<file path="config.mk">
export PLATFORM = ihp-sg13g2
export DESIGN_NAME = controlador_hd_syscall
export DESIGN_NICKNAME = d
export VERILOG_FILES = /design/src/rtl/controlador_hd_syscall_pkg.sv /design/src/rtl/controlador_hd_syscall_timeout.sv /design/src/rtl/controlador_hd_syscall.sv
export SDC_FILE = /design/constraint.sdc
export NUM_CORES = 1
export LEC_CHECK = 0
export BUFFER_PORTS_ARGS = -buffer_cell sg13g2_buf_4
export CAP_MARGIN = 20
export CORE_ASPECT_RATIO = 2
export CORE_MARGIN = 24
export CORE_UTILIZATION = 43
export DETAILED_ROUTE_END_ITERATION = 12
export PLACE_DENSITY_LB_ADDON = 0.05
export SYNTH_ARGS = -nofsm -noshare
export SYNTH_HDL_FRONTEND = slang
export SYNTH_HIERARCHICAL = 1
export SYNTH_SLANG_ARGS = --single-unit
</file>
<file path="constraint.sdc">
create_clock -name clk -period 0.95 [get_ports clk]
set_input_delay 0.095 -clock clk [delete_from_list [all_inputs] [get_ports clk]]
set_output_delay 0.095 -clock clk [all_outputs]
set_load 0.01 [all_outputs]
</file>
<file path="src/rtl/controlador_hd_syscall_pkg.sv">
// Shared definitions for the disk-syscall controller.
//   hd_state_t   : controller FSM state encoding
//   OP_*         : syscall opcodes handled by the control unit
//   MEMTOREG_HD  : MemToReg selector value for HD_TO_REG
// Optional feature macro used by the controller: HD_TIMEOUT_EN.
package controlador_hd_syscall_pkg;

  typedef enum logic [1:0] {
    IDLE = 2'd0,
    REQ  = 2'd1,
    WAIT = 2'd2,
    DONE = 2'd3
  } hd_state_t;

  localparam logic [6:0] OP_REG_TO_HD = 7'd61;
  localparam logic [6:0] OP_HD_TO_REG = 7'd62;
  localparam logic [6:0] OP_HALT      = 7'd63;

  localparam logic [1:0] MEMTOREG_HD  = 2'd2;

  function automatic logic is_hd_syscall(input logic [6:0] opcode);
    return (opcode == OP_REG_TO_HD) || (opcode == OP_HD_TO_REG);
  endfunction

endpackage

</file>
<file path="src/rtl/controlador_hd_syscall_timeout.sv">
// contador_timeout: cycle counter used to bound the wait for hd_ack.
// Only instantiated when HD_TIMEOUT_EN is defined.
//   clk, rst_n : clock, asynchronous active-low reset
//   load       : clear the count (issued while the request is being raised)
//   enable     : count one cycle (asserted while waiting for ack)
//   expired    : high during the LIMIT-th enabled cycle after a load
module contador_timeout #(
  parameter int unsigned LIMIT = 255
) (
  input  logic clk,
  input  logic rst_n,
  input  logic load,
  input  logic enable,
  output logic expired
);

  localparam int unsigned CW = (LIMIT < 2) ? 1 : $clog2(LIMIT + 1);

  logic [CW-1:0] count;

  always_ff @(posedge clk or negedge rst_n) begin
    if (!rst_n) begin
      count <= '0;
    end else if (load) begin
      count <= '0;
    end else if (enable) begin
      count <= count + 1'b1;
    end
  end

  assign expired = enable && (count == CW'(LIMIT - 1));

endmodule

</file>
<file path="src/rtl/controlador_hd_syscall.sv">
// controlador_hd_syscall: sequential executor for REG_TO_HD / HD_TO_REG.
// Freezes the single-cycle datapath (stall) while a disk transaction runs
// and returns read data with a one-cycle register-file write enable.
// Optional feature: define HD_TIMEOUT_EN to bound the wait for hd_ack by
// TIMEOUT cycles (sets sticky err, reads return all ones).
// Ports:
//   clk, rst_n          : clock, asynchronous active-low reset
//   sel_hd_w, sel_hd_r  : decoded disk write / read syscall
//   halt                : blocks acceptance of new requests
//   addr_in, wdata_in   : disk address (rs1) and write data (rs2)
//   stall               : freeze PC / suppress regWrite
//   rdata, wb_en        : read word and its one-cycle write-back pulse
//   hd_req, hd_we       : request level and direction towards the HD
//   hd_addr, hd_wdata   : latched address and write data
//   hd_ack, hd_rdata    : HD completion strobe and read data
//   op_count            : completed transactions (wraps)
//   err                 : sticky timeout flag
module controlador_hd_syscall #(
  parameter int unsigned ADDR_W  = 16,
  parameter int unsigned DATA_W  = 32,
  parameter int unsigned TIMEOUT = 255
) (
  input  logic              clk,
  input  logic              rst_n,
  input  logic              sel_hd_w,
  input  logic              sel_hd_r,
  input  logic              halt,
  input  logic [ADDR_W-1:0] addr_in,
  input  logic [DATA_W-1:0] wdata_in,
  output logic              stall,
  output logic [DATA_W-1:0] rdata,
  output logic              wb_en,
  output logic              hd_req,
  output logic              hd_we,
  output logic [ADDR_W-1:0] hd_addr,
  output logic [DATA_W-1:0] hd_wdata,
  input  logic              hd_ack,
  input  logic [DATA_W-1:0] hd_rdata,
  output logic [15:0]       op_count,
  output logic              err
);

  import controlador_hd_syscall_pkg::*;

  hd_state_t state;
  logic      start;
  logic      stall_q;
  logic      to_expired;

  assign start = (state == IDLE) && (sel_hd_w || sel_hd_r) && !halt;

  // The accept cycle must already hold the PC, so stall combines the
  // registered busy flag with the combinational accept condition.
  assign stall = start || stall_q;

`ifdef HD_TIMEOUT_EN
  logic err_q;

  contador_timeout #(
    .LIMIT(TIMEOUT)
  ) u_timeout (
    .clk    (clk),
    .rst_n  (rst_n),
    .load   (state == REQ),
    .enable (state == WAIT),
    .expired(to_expired)
  );

  assign err = err_q;
`else
  assign to_expired = 1'b0;
  assign err        = 1'b0;
`endif

  always_ff @(posedge clk or negedge rst_n) begin
    if (!rst_n) begin
      state    <= IDLE;
      stall_q  <= 1'b0;
      wb_en    <= 1'b0;
      hd_req   <= 1'b0;
      hd_we    <= 1'b0;
      hd_addr  <= '0;
      hd_wdata <= '0;
      rdata    <= '0;
      op_count <= '0;
`ifdef HD_TIMEOUT_EN
      err_q    <= 1'b0;
`endif
    end else begin
      wb_en <= 1'b0;
      case (state)
        IDLE: begin
          if (start) begin
            hd_addr  <= addr_in;
            hd_wdata <= wdata_in;
            hd_we    <= sel_hd_w;
            hd_req   <= 1'b1;
            stall_q  <= 1'b1;
            state    <= REQ;
          end
        end
        // An ack coinciding with the rising request is deliberately ignored.
        REQ: state <= WAIT;
        WAIT: begin
          if (hd_ack) begin
            if (!hd_we) begin
              rdata <= hd_rdata;
              wb_en <= 1'b1;
            end
            hd_req   <= 1'b0;
            stall_q  <= 1'b0;
            op_count <= op_count + 16'd1;
            state    <= DONE;
          end else if (to_expired) begin
            if (!hd_we) begin
              rdata <= '1;
              wb_en <= 1'b1;
            end
            hd_req  <= 1'b0;
            stall_q <= 1'b0;
`ifdef HD_TIMEOUT_EN
            err_q   <= 1'b1;
`endif
            state   <= DONE;
          end
        end
        // Requests seen here belong to the finishing instruction.
        DONE: state <= IDLE;
        default: state <= IDLE;
      endcase
    end
  end

endmodule
</file>
==> impl_metrics.tcl, run 1 <==
set metrics [dict create \
    core_area_mm2 0.0161 \
    hold_class "in -> async" \
    antenna_cells 0 \
    slowest_delay_ns 0.19 \
    syn2layout_area_growth_pct 79.2 \
    worstMarginPinSlew_ns 0.239 \
    start_util 0.441 \
    synth.net_count 330 \
    cts.path.max_buffers 2 \
    routedWlPerCell_um 31.8 \
    hold_viol 0 \
    violations "fanout limit, setup timing" \
    path_buf_inv 3 \
    hpwl_mm 14.0 \
    rsz0062_at_grt "true" \
    setup-violations-final 42 \
    slowest_stage "dfrbpq_2" \
    finalCritPeriodShare 1.06 \
    cts_buffers 17 \
    stdcell_count 594 \
    nets 671 \
    ir_drop_mv 18.9 \
    antenna_found_initial 0 \
    num_rows 47 \
    synth_cell_types 21 \
    cp_cell_sequence "buf_1 -> nand3b_1 -> nor2_2 -> buf_8 -> buf_16 -> mux2_1" \
    p_per_area_mw_per_mm2 1460 \
    grt_usage 0.0828 \
    final_layout_size_suffix_gt1_frac 0.406 \
    drv_cap 0 \
    die_width_um 139 \
    htreeDepth 4 \
    grt_pass1_wl_mm 27.9 \
    cts-root-buf "buf_8" \
    via_per_inst 5.13 \
    worstSkewPairLatency_ns 0.30 \
    worstSetupPathType "reg -> reg" \
    power_uw 18700 \
    syn_area_mm2 0.00711 \
    overflow 0 \
    fin_worst_skew_ns 0.00493 \
    cp_top_family "buffers and inverters" \
    drt_first_iter_violations 112 \
    utilization 0.790 \
    cp.required_ns 1.12 \
    n_tap_cell 0 \
    setup_ws_ns -0.0563 \
    post-route-min-period_ns 1.01 \
    ant_nets 0 \
    clk_pin_slew_ns 0.03 \
    drc_errors 0 \
    synth_seq_area_share 0.696 \
    drv_fanout 1 \
    grt_max_degree 17 \
    grt_pass1_vias 3536 \
    vias 3049 \
    status "finished, violations left" \
    tns_ns -1.39 \
    yosys_warnings 3 \
    routed_wl_mm 18.9 \
    gp_congestion 0.588 \
    fp.dieH_um 230 \
    cp-start-kind "flop" \
    cts_tree "done" \
    place_inst 469 \
    critPathCaptureType "flop" \
    portBuffers 185 \
    slew_violations 0 \
    leakagePower_uw 0.375 \
    cts_sinks 101 \
    die-area_mm2 0.0319 \
    place_ws_ns -0.0341 \
    dr.pass1.iters 4 \
    arrival_ns 1.18 \
    max-slew-margin-rel 0.905 \
    synth_area_per_cell_um2 29.1 \
    cp_max_fo 8 \
    io-pin-count 187 \
    syn_inst 244 \
    max_freq_ghz 0.994 \
    fillCellCount 549 \
    ys_ff_latch 101 \
]
## state kept, by name, summed over array words and instances (netlist names)
signal,cells
hd_req,1
wb_en,1
hd_wdata,32
hd_we,1
rdata,32
state,2
hd_addr,16
op_count,16
## cells in the mapped netlist
cell      instances  area [µm²]
xor2_1            5        72.6
buf_1             7        50.8
dfrbpq_1        101        4950
nor2_2            1        10.9
nor4_2            1        21.8
nand4_1           2        21.8
nand3_1           5        45.4
nor3_1            2        18.1
and2_1            2        18.1
nand2b_1          1        9.07
nor2_1            2        14.5
buf_8             3        70.8
o21ai_1           2        18.1
and4_1            1        14.5
xnor2_1          12         174
tielo             1        7.26
nand2_1           8        58.1
mux2_1           81        1470
and3_1            3        38.1
nand3b_1          1        12.7
inv_1             3        16.3
## layer usage
metal   track usage  up-vias  wire length, µm
Metal5            0        -                0
Metal1            -     1634                -
Metal4      0.00132        0              196
Metal3        0.134       12             8830
Metal2        0.205     1403             9840
## cell families after synthesis
group,count (synthesis),share of synthesized area
xor+xnor,17,0.0347
compound gates,2,0.00255
flops,101,0.696
simple gates,29,0.0398
buf+inv,13,0.0194
mux,81,0.207
other cells,1,0.00102
## final cells by class
cell class	count	area [µm²]	area share
Clock buffer	17	749	0.0588
Clock inverter	11	59.9	0.00470
Inverter	3	16.3	0.00128
Multi-Input combinational cell	129	2050	0.161
Sequential cell	101	4960	0.389
Tie cell	1	7.26	0.000570
Timing Repair Buffer	332	4900	0.385
## power breakdown
part	total (µW)	internal, µW	switching, µW
clock	3800	2550	1250
combinational	5740	3780	1960
sequential	9110	8400	709
## per-stage QoR
stage,instance area (µm²),hold slack [ns]
final,12700,0.0265
after global routing,12700,0.000401
after global placement,10300,0.276
after CTS,12600,0.0107
after floorplan,7130,0.192
after detailed placement,10300,0.278
## cells in the final DEF, fill, tap and decap left out, types with 2 or more instances in the layout
cell type,instances
buf_8,14
and2_1,2
and3_1,3
dlygate4sd3_1,81
nor3_2,2
nor2_2,2
nand4_1,2
buf_16,21
buf_1,41
o21ai_1,2
nand3_1,5
buf_4,185
nand2_1,5
dfrbpq_1,95
buf_2,7
nand2_2,3
xnor2_1,12
dfrbpq_2,6
mux2_1,81
inv_1,14
xor2_1,5
## what timing repair did
| item | in CTS | in global routing |
|---|---|---|
| setup buffers | 8 | 11 |
| hold buffers | 81 | 0 |
| resized for setup | 16 | 11 |
| hold endpoints to repair | 81 | 0 |
| endpoints found under the setup margin | 15 | 58 |
| pin swaps | 6 | 5 |
## final timing paths
kind	from	to	slack (ns)	cells after the start
setup reg to reg	state[1]	rdata[31]	-0.06	6
min in group clk	hd_ack	op_count[1]	0.14	5
setup / recovery	state[1]	rdata[31]	-0.06	6
hold / removal	rst_n	state[0]	0.03	1
max in group asynchronous	rst_n	rdata[23]	0.54	3
hold reg to reg	op_count[15]	op_count[15]	0.29	1
Note: power is estimated with default switching activity, not from simulation.
==> run 2, diff against run 1 <==
--- a/config.mk
+++ b/config.mk
@@ -5,11 +5,12 @@
 export SDC_FILE = /design/constraint.sdc
 export NUM_CORES = 1
 export LEC_CHECK = 0
-export BUFFER_PORTS_ARGS = -buffer_cell sg13g2_buf_4
+export BUFFER_PORTS_ARGS = -buffer_cell sg13g2_buf_2
 export CAP_MARGIN = 20
 export CORE_ASPECT_RATIO = 2
 export CORE_MARGIN = 24
 export CORE_UTILIZATION = 43
+export CTS_CLUSTER_DIAMETER = 100
 export DETAILED_ROUTE_END_ITERATION = 12
 export PLACE_DENSITY_LB_ADDON = 0.05
 export SYNTH_ARGS = -nofsm -noshare
==> run 2 against run 1 <==
The run still ends with fanout limit, setup timing unresolved. Worst setup slack improved by 0.033 ns. Wire length fell by 4.5%. Core utilization shrank 6.1 points. Non-clock buffer count fell by 6. Critical path depth unchanged. Highest routed layer unchanged. Clock power shrank 1%. Sequential power fell by 0.8%. Largest cell class unchanged. Final area decreased by 7.8%. Largest power group unchanged. Count of clock-buffer cells in the layout stayed put.
==> impl_metrics.tcl, run 2 (synthesis results as in run 1) <==
set metrics [dict create \
    vias 2963 \
    via_per_inst 5.04 \
    slew_violations 0 \
    violations "fanout limit, setup timing" \
    finalCritPeriodShare 1.03 \
    max_freq_ghz 1.03 \
    grt_usage 0.0779 \
    drv_cap 0 \
    routedWlPerCell_um 30.6 \
    internal-power_uw 13900 \
    drt_first_iter_violations 112 \
    slowest_stage "dfrbpq_2" \
    max-slew-margin-rel 0.914 \
    post-route-min-period_ns 0.974 \
    cp.depth 6 \
    placed_area_mm2 0.00933 \
    ant_nets 0 \
    syn2layout_area_growth_pct 65.2 \
    overflow 0 \
    cp_max_fo 8 \
    start_util 0.441 \
    num_rows 47 \
    setup-violations-final 15 \
    pwr-share-clk 0.214 \
    hold_class "in -> reg" \
    drv_fanout 1 \
    utilization 0.729 \
    p_seq_frac 0.514 \
    setup_ws_ns -0.0238 \
    gp_congestion 0.584 \
    crit_end "rdata[3]" \
    drc_errors 0 \
    fp.dieH_um 230 \
    cts.path.max_buffers 2 \
    antenna_cells 0 \
    core_area_mm2 0.0161 \
    hpwl_mm 13.5 \
    rsz0062_at_grt "true" \
    worstRegToRegCells 6 \
    reg_top3 "hd_wdata x32, rdata x32" \
    layout_common_cells "buf_2 (190), dfrbpq_1 (95), mux2_1 (81), dlygate4sd3_1 (80), buf_1 (29)" \
    wl_metal3_mm 8.46 \
    combinationalPowerShare 0.272 \
    n_tap_cell 0 \
    layout_commonest_cell "buf_2" \
    p_per_area_mw_per_mm2 1500 \
    fillCellCount 616 \
    hold_viol 0 \
    cts_sinks 101 \
    cp_cell_sequence "nand3b_1 -> nor2_2 -> buf_8 -> buf_16 -> buf_16 -> mux2_1" \
    leakagePower_uw 0.411 \
    drt-metal2-wl_mm 9.39 \
    holdPathStages 2 \
    worstSetupPathType "reg -> reg" \
    r2r_setup_slack_ns -0.02 \
    dr.pass1.iters 4 \
    status "finished, violations left" \
    fin_area_mm2 0.0118 \
    r2r_start "state[0]" \
    crit_top_cell "buf_16" \
    antenna_found_initial 0 \
    io-pin-count 187 \
    switching_share 0.212 \
    arrival_ns 1.15 \
    grt_max_degree 17 \
    worstSkewPairLatency_ns 0.29 \
    rr_endpoint "rdata[3]" \
    critPathCaptureType "flop" \
    cts_tree "done" \
    cp-startpoint "state[0]" \
    routed_wl_mm 18.0 \
    nets 665 \
    cts-root-buf "buf_8" \
    cp_top_family "simple AND/OR/NAND/NOR gates" \
    final_layout_size_suffix_gt1_frac 0.420 \
    cp.required_ns 1.12 \
    metal4WireLength_um 159 \
    cp-start-kind "flop" \
    grt_pass1_wl_mm 25.9 \
    ir_drop_mv 12.1 \
    die-area_mm2 0.0319 \
    htreeDepth 4 \
    worstMarginPinSlew_ns 0.216 \
    clk_pin_slew_ns 0.03 \
    grt_pass1_vias 3280 \
    die_width_um 139 \
    fin_worst_skew_ns 0.00526 \
    path_buf_inv 3 \
    slowest_delay_ns 0.20 \
    portBuffers 185 \
    cts_buffers 17 \
    switching_power_uw 3720 \
]
-- run 2: power by group through the flow --
stage          clock network [µW]  logic (µW)  registers (µW)
6_report                     3760        4790            9040
5_1_grt                      3990        5170            9200
4_1_cts                      3830        4680            9050
3_5_place_dp                    0        4310            9070
3_3_place_gp                    0        4250            9060
2_1_floorplan                   0        1640            9380
-- run 2: cell type report --
| type | instances | area, µm² | area share |
|---|---|---|---|
| flip-flops and latches | 101 | 4960 | 0.422 |
| repair buffers | 326 | 3920 | 0.333 |
| multi-input cells | 129 | 2040 | 0.174 |
| clock buffers | 17 | 749 | 0.0638 |
| clock inverters | 11 | 59.9 | 0.00510 |
| inverters | 3 | 16.3 | 0.00139 |
| tie cells | 1 | 7.26 | 0.000618 |
-- run 2: metal layers --
| layer | share of wire | vias up | GRT usage |
|---|---|---|---|
| Metal5 | 0 | - | 0 |
| Metal4 | 0.0088 | 0 | 0 |
| Metal3 | 0.47 | 29 | 0.127 |
| Metal2 | 0.52 | 1314 | 0.192 |
| Metal1 | - | 1620 | - |
-- run 2: worst min-delay path by stage --
stage | start | endpoint
floorplan | rst_n | hd_addr[0]
global placement | op_count[15] | op_count[15]
detailed placement | op_count[15] | op_count[15]
CTS | hd_rdata[7] | rdata[7]
global route | hd_rdata[7] | rdata[7]
finish | hd_rdata[7] | rdata[7]
-- run 2: repair_timing --
| item | 4_1_cts | 5_1_grt |
|---|---|---|
| endpoints found under the hold margin | 80 | 0 |
| setup endpoints to repair | 23 | 76 |
| hold buffers | 80 | 0 |
| setup buffers | 4 | 9 |
| resized for setup | 14 | 11 |
| pin swaps | 8 | 6 |
-- run 2: per-stage QoR --
step	hold WS (ns)	setup slack (ns)	instances	setup TNS, ns	power [µW]
global placement	0.272	-0.00121	467	-0.00121	13300
floorplan	0.192	-0.0733	244	-2.16	11000
CTS	0.00462	-0.0323	580	-0.187	17600
finish	0.00616	-0.0238	588	-0.197	17600
detailed placement	0.273	-0.410	469	-3.85	13400
global route	0.00895	-0.0761	588	-1.25	18400
==> run 3, diff against run 2 <==
--- a/config.mk
+++ b/config.mk
@@ -9,7 +9,8 @@
 export CAP_MARGIN = 20
 export CORE_ASPECT_RATIO = 2
 export CORE_MARGIN = 24
-export CORE_UTILIZATION = 43
+export CORE_UTILIZATION = 44
+export CTS_BUF_LIST = sg13g2_buf_4 sg13g2_buf_8
 export CTS_CLUSTER_DIAMETER = 100
 export DETAILED_ROUTE_END_ITERATION = 12
 export PLACE_DENSITY_LB_ADDON = 0.05
==> run 3 against run 2 <==
Sequential power is 0.4% lower. Core utilization is 7.7 points lower. Highest routed layer unchanged. Global-route usage is 0.35 points lower. Critical path depth stayed put. Clock skew is 0.0022 ns higher. The flow still finishes with violations (fanout limit, setup timing). Worst setup slack worse by 0.020 ns. Maximum frequency is 2.1% lower.
==> impl_metrics.tcl, run 3 (synthesis results as in run 1) <==
set metrics [dict create \
    status "finished, violations left" \
    violations "fanout limit, setup timing" \
    setup_ws_ns -0.0442 \
    fin_worst_skew_ns 0.00741 \
    routedWlPerCell_um 32.4 \
    grt_pass1_vias 3115 \
    slew_violations 0 \
    die-area_mm2 0.0314 \
    crit_top_cell "buf_8" \
    via_per_inst 5.24 \
    worstMarginPinSlew_ns 0.225 \
    htreeDepth 4 \
    cp_cell_sequence "nor3_2 -> o21ai_1 -> buf_2 -> buf_8 -> nand2_2 -> buf_8" \
    max_freq_ghz 1.01 \
    leakagePower_uw 0.426 \
    critPathCaptureType "output pin" \
    routed_wl_mm 17.0 \
    post-route-min-period_ns 0.994 \
    finalCritPeriodShare 1.05 \
    arrival_ns 0.90 \
    core_area_mm2 0.0156 \
    cp.required_ns 0.85 \
    nets 597 \
    place_inst 473 \
    cp-start-kind "flop" \
    place_ws_ns -0.0670 \
    hold_viol 0 \
    overflow 0 \
    cts_tree "done" \
    gp_congestion 0.600 \
    cp_max_fo 5 \
    worstSetupPathType "reg -> out" \
    fillCellCount 747 \
    grt_max_degree 17 \
    die_width_um 138 \
    ant_nets 0 \
    wl_metal3_mm 8.14 \
    power_uw 16000 \
    drv_fanout 1 \
    max-slew-margin-rel 0.910 \
    antenna_found_initial 0 \
    grt_usage 0.0745 \
    p_per_area_mw_per_mm2 1580 \
    vias 2746 \
    slowest_stage "dfrbpq_2" \
    cts_sinks 101 \
    setup-violations-final 39 \
    hold_class "in -> reg" \
    placed_area_mm2 0.00925 \
    cts-root-buf "buf_8" \
    cp_top_family "buffers and inverters" \
    metal4WireLength_um 106 \
    num_rows 46 \
    layout_commonest_cell "buf_2" \
    io-pin-count 187 \
    fin_area_mm2 0.0102 \
    drt_first_iter_violations 126 \
    n_tap_cell 0 \
    tns_ns -0.939 \
    hpwl_mm 13.9 \
    clk_pin_slew_ns 0.03 \
    worstSkewPairLatency_ns 0.23 \
    drt-metal2-wl_mm 8.73 \
    grt_pass1_wl_mm 24.6 \
    path_buf_inv 3 \
    cts_buffers 17 \
    dr.pass1.iters 4 \
    drv_cap 0 \
    slowest_delay_ns 0.20 \
    layout_common_cells "buf_2 (199), dfrbpq_1 (95), mux2_1 (81), buf_1 (41), buf_8 (26)" \
    rsz0062_at_grt "true" \
    ir_drop_mv 15.7 \
    cts.path.max_buffers 2 \
    fp.dieH_um 228 \
    syn2layout_area_growth_pct 43.1 \
    antenna_cells 0 \
    final_layout_size_suffix_gt1_frac 0.475 \
    start_util 0.456 \
    stdcell_count 524 \
    portBuffers 185 \
    reg_top3 "hd_wdata x32, rdata x32" \
    drc_errors 0 \
]
[run 3: cell count changes in the layout (fill, tap and decap cells not counted), sizes merged]
cell / delta
buf: +12
dlygate4sd3: -80
inv: +4
[run 3: stage by stage]
stage	util	hold slack [ns]
finish	0.652	0.0511
global route	0.652	0.0133
CTS	0.632	0.0327
detailed placement	0.593	0.283
global placement	0.592	0.276
floorplan	-	0.192
[run 3: layout make-up]
| type | count | area [µm²] | area share |
|---|---|---|---|
| Multi-Input combinational cell | 129 | 2050 | 0.201 |
| Sequential cell | 101 | 4960 | 0.487 |
| Inverter | 3 | 16.3 | 0.00160 |
| Tie cell | 1 | 7.26 | 0.000713 |
| Clock inverter | 15 | 81.6 | 0.00802 |
| Timing Repair Buffer | 258 | 2660 | 0.262 |
| Clock buffer | 17 | 401 | 0.0394 |
[run 3: routing by layer]
layer | GRT usage | vias to the layer above | part of all wire
Metal3 | 0.124 | 8 | 0.48
Metal4 | 0 | 0 | 0.0062
Metal2 | 0.180 | 1251 | 0.51
Metal1 | - | 1487 | -
Metal5 | 0 | - | 0
[run 3: worst paths after layout]
kind	start	slack [ns]	end	cells after the start
worst max register to register	state[0]	-0.04	hd_wdata[10]	7
worst min-delay path	hd_rdata[2]	0.05	rdata[2]	2
worst max-delay path	state[0]	-0.04	stall	6
max in group asynchronous	rst_n	0.45	rdata[11]	3
min in group asynchronous	rst_n	0.12	hd_addr[12]	1
worst min register to register	op_count[15]	0.28	op_count[15]	1
[run 3: report_power, final]
group,total (µW),internal [µW],switching (µW)
Sequential,9000,8390,606
Combinational,4630,2770,1860
Clock,2400,1350,1050
Total,16000,12500,3520
[run 3: repair_timing]
action | CTS | global route
cloned | 0 | 0
gates resized for setup | 11 | 24
pin swaps | 4 | 2
endpoints found under the setup margin | 44 | 84
endpoints found under the hold margin | 0 | 0
hold buffers | 0 | 0
setup buffers | 7 | 13
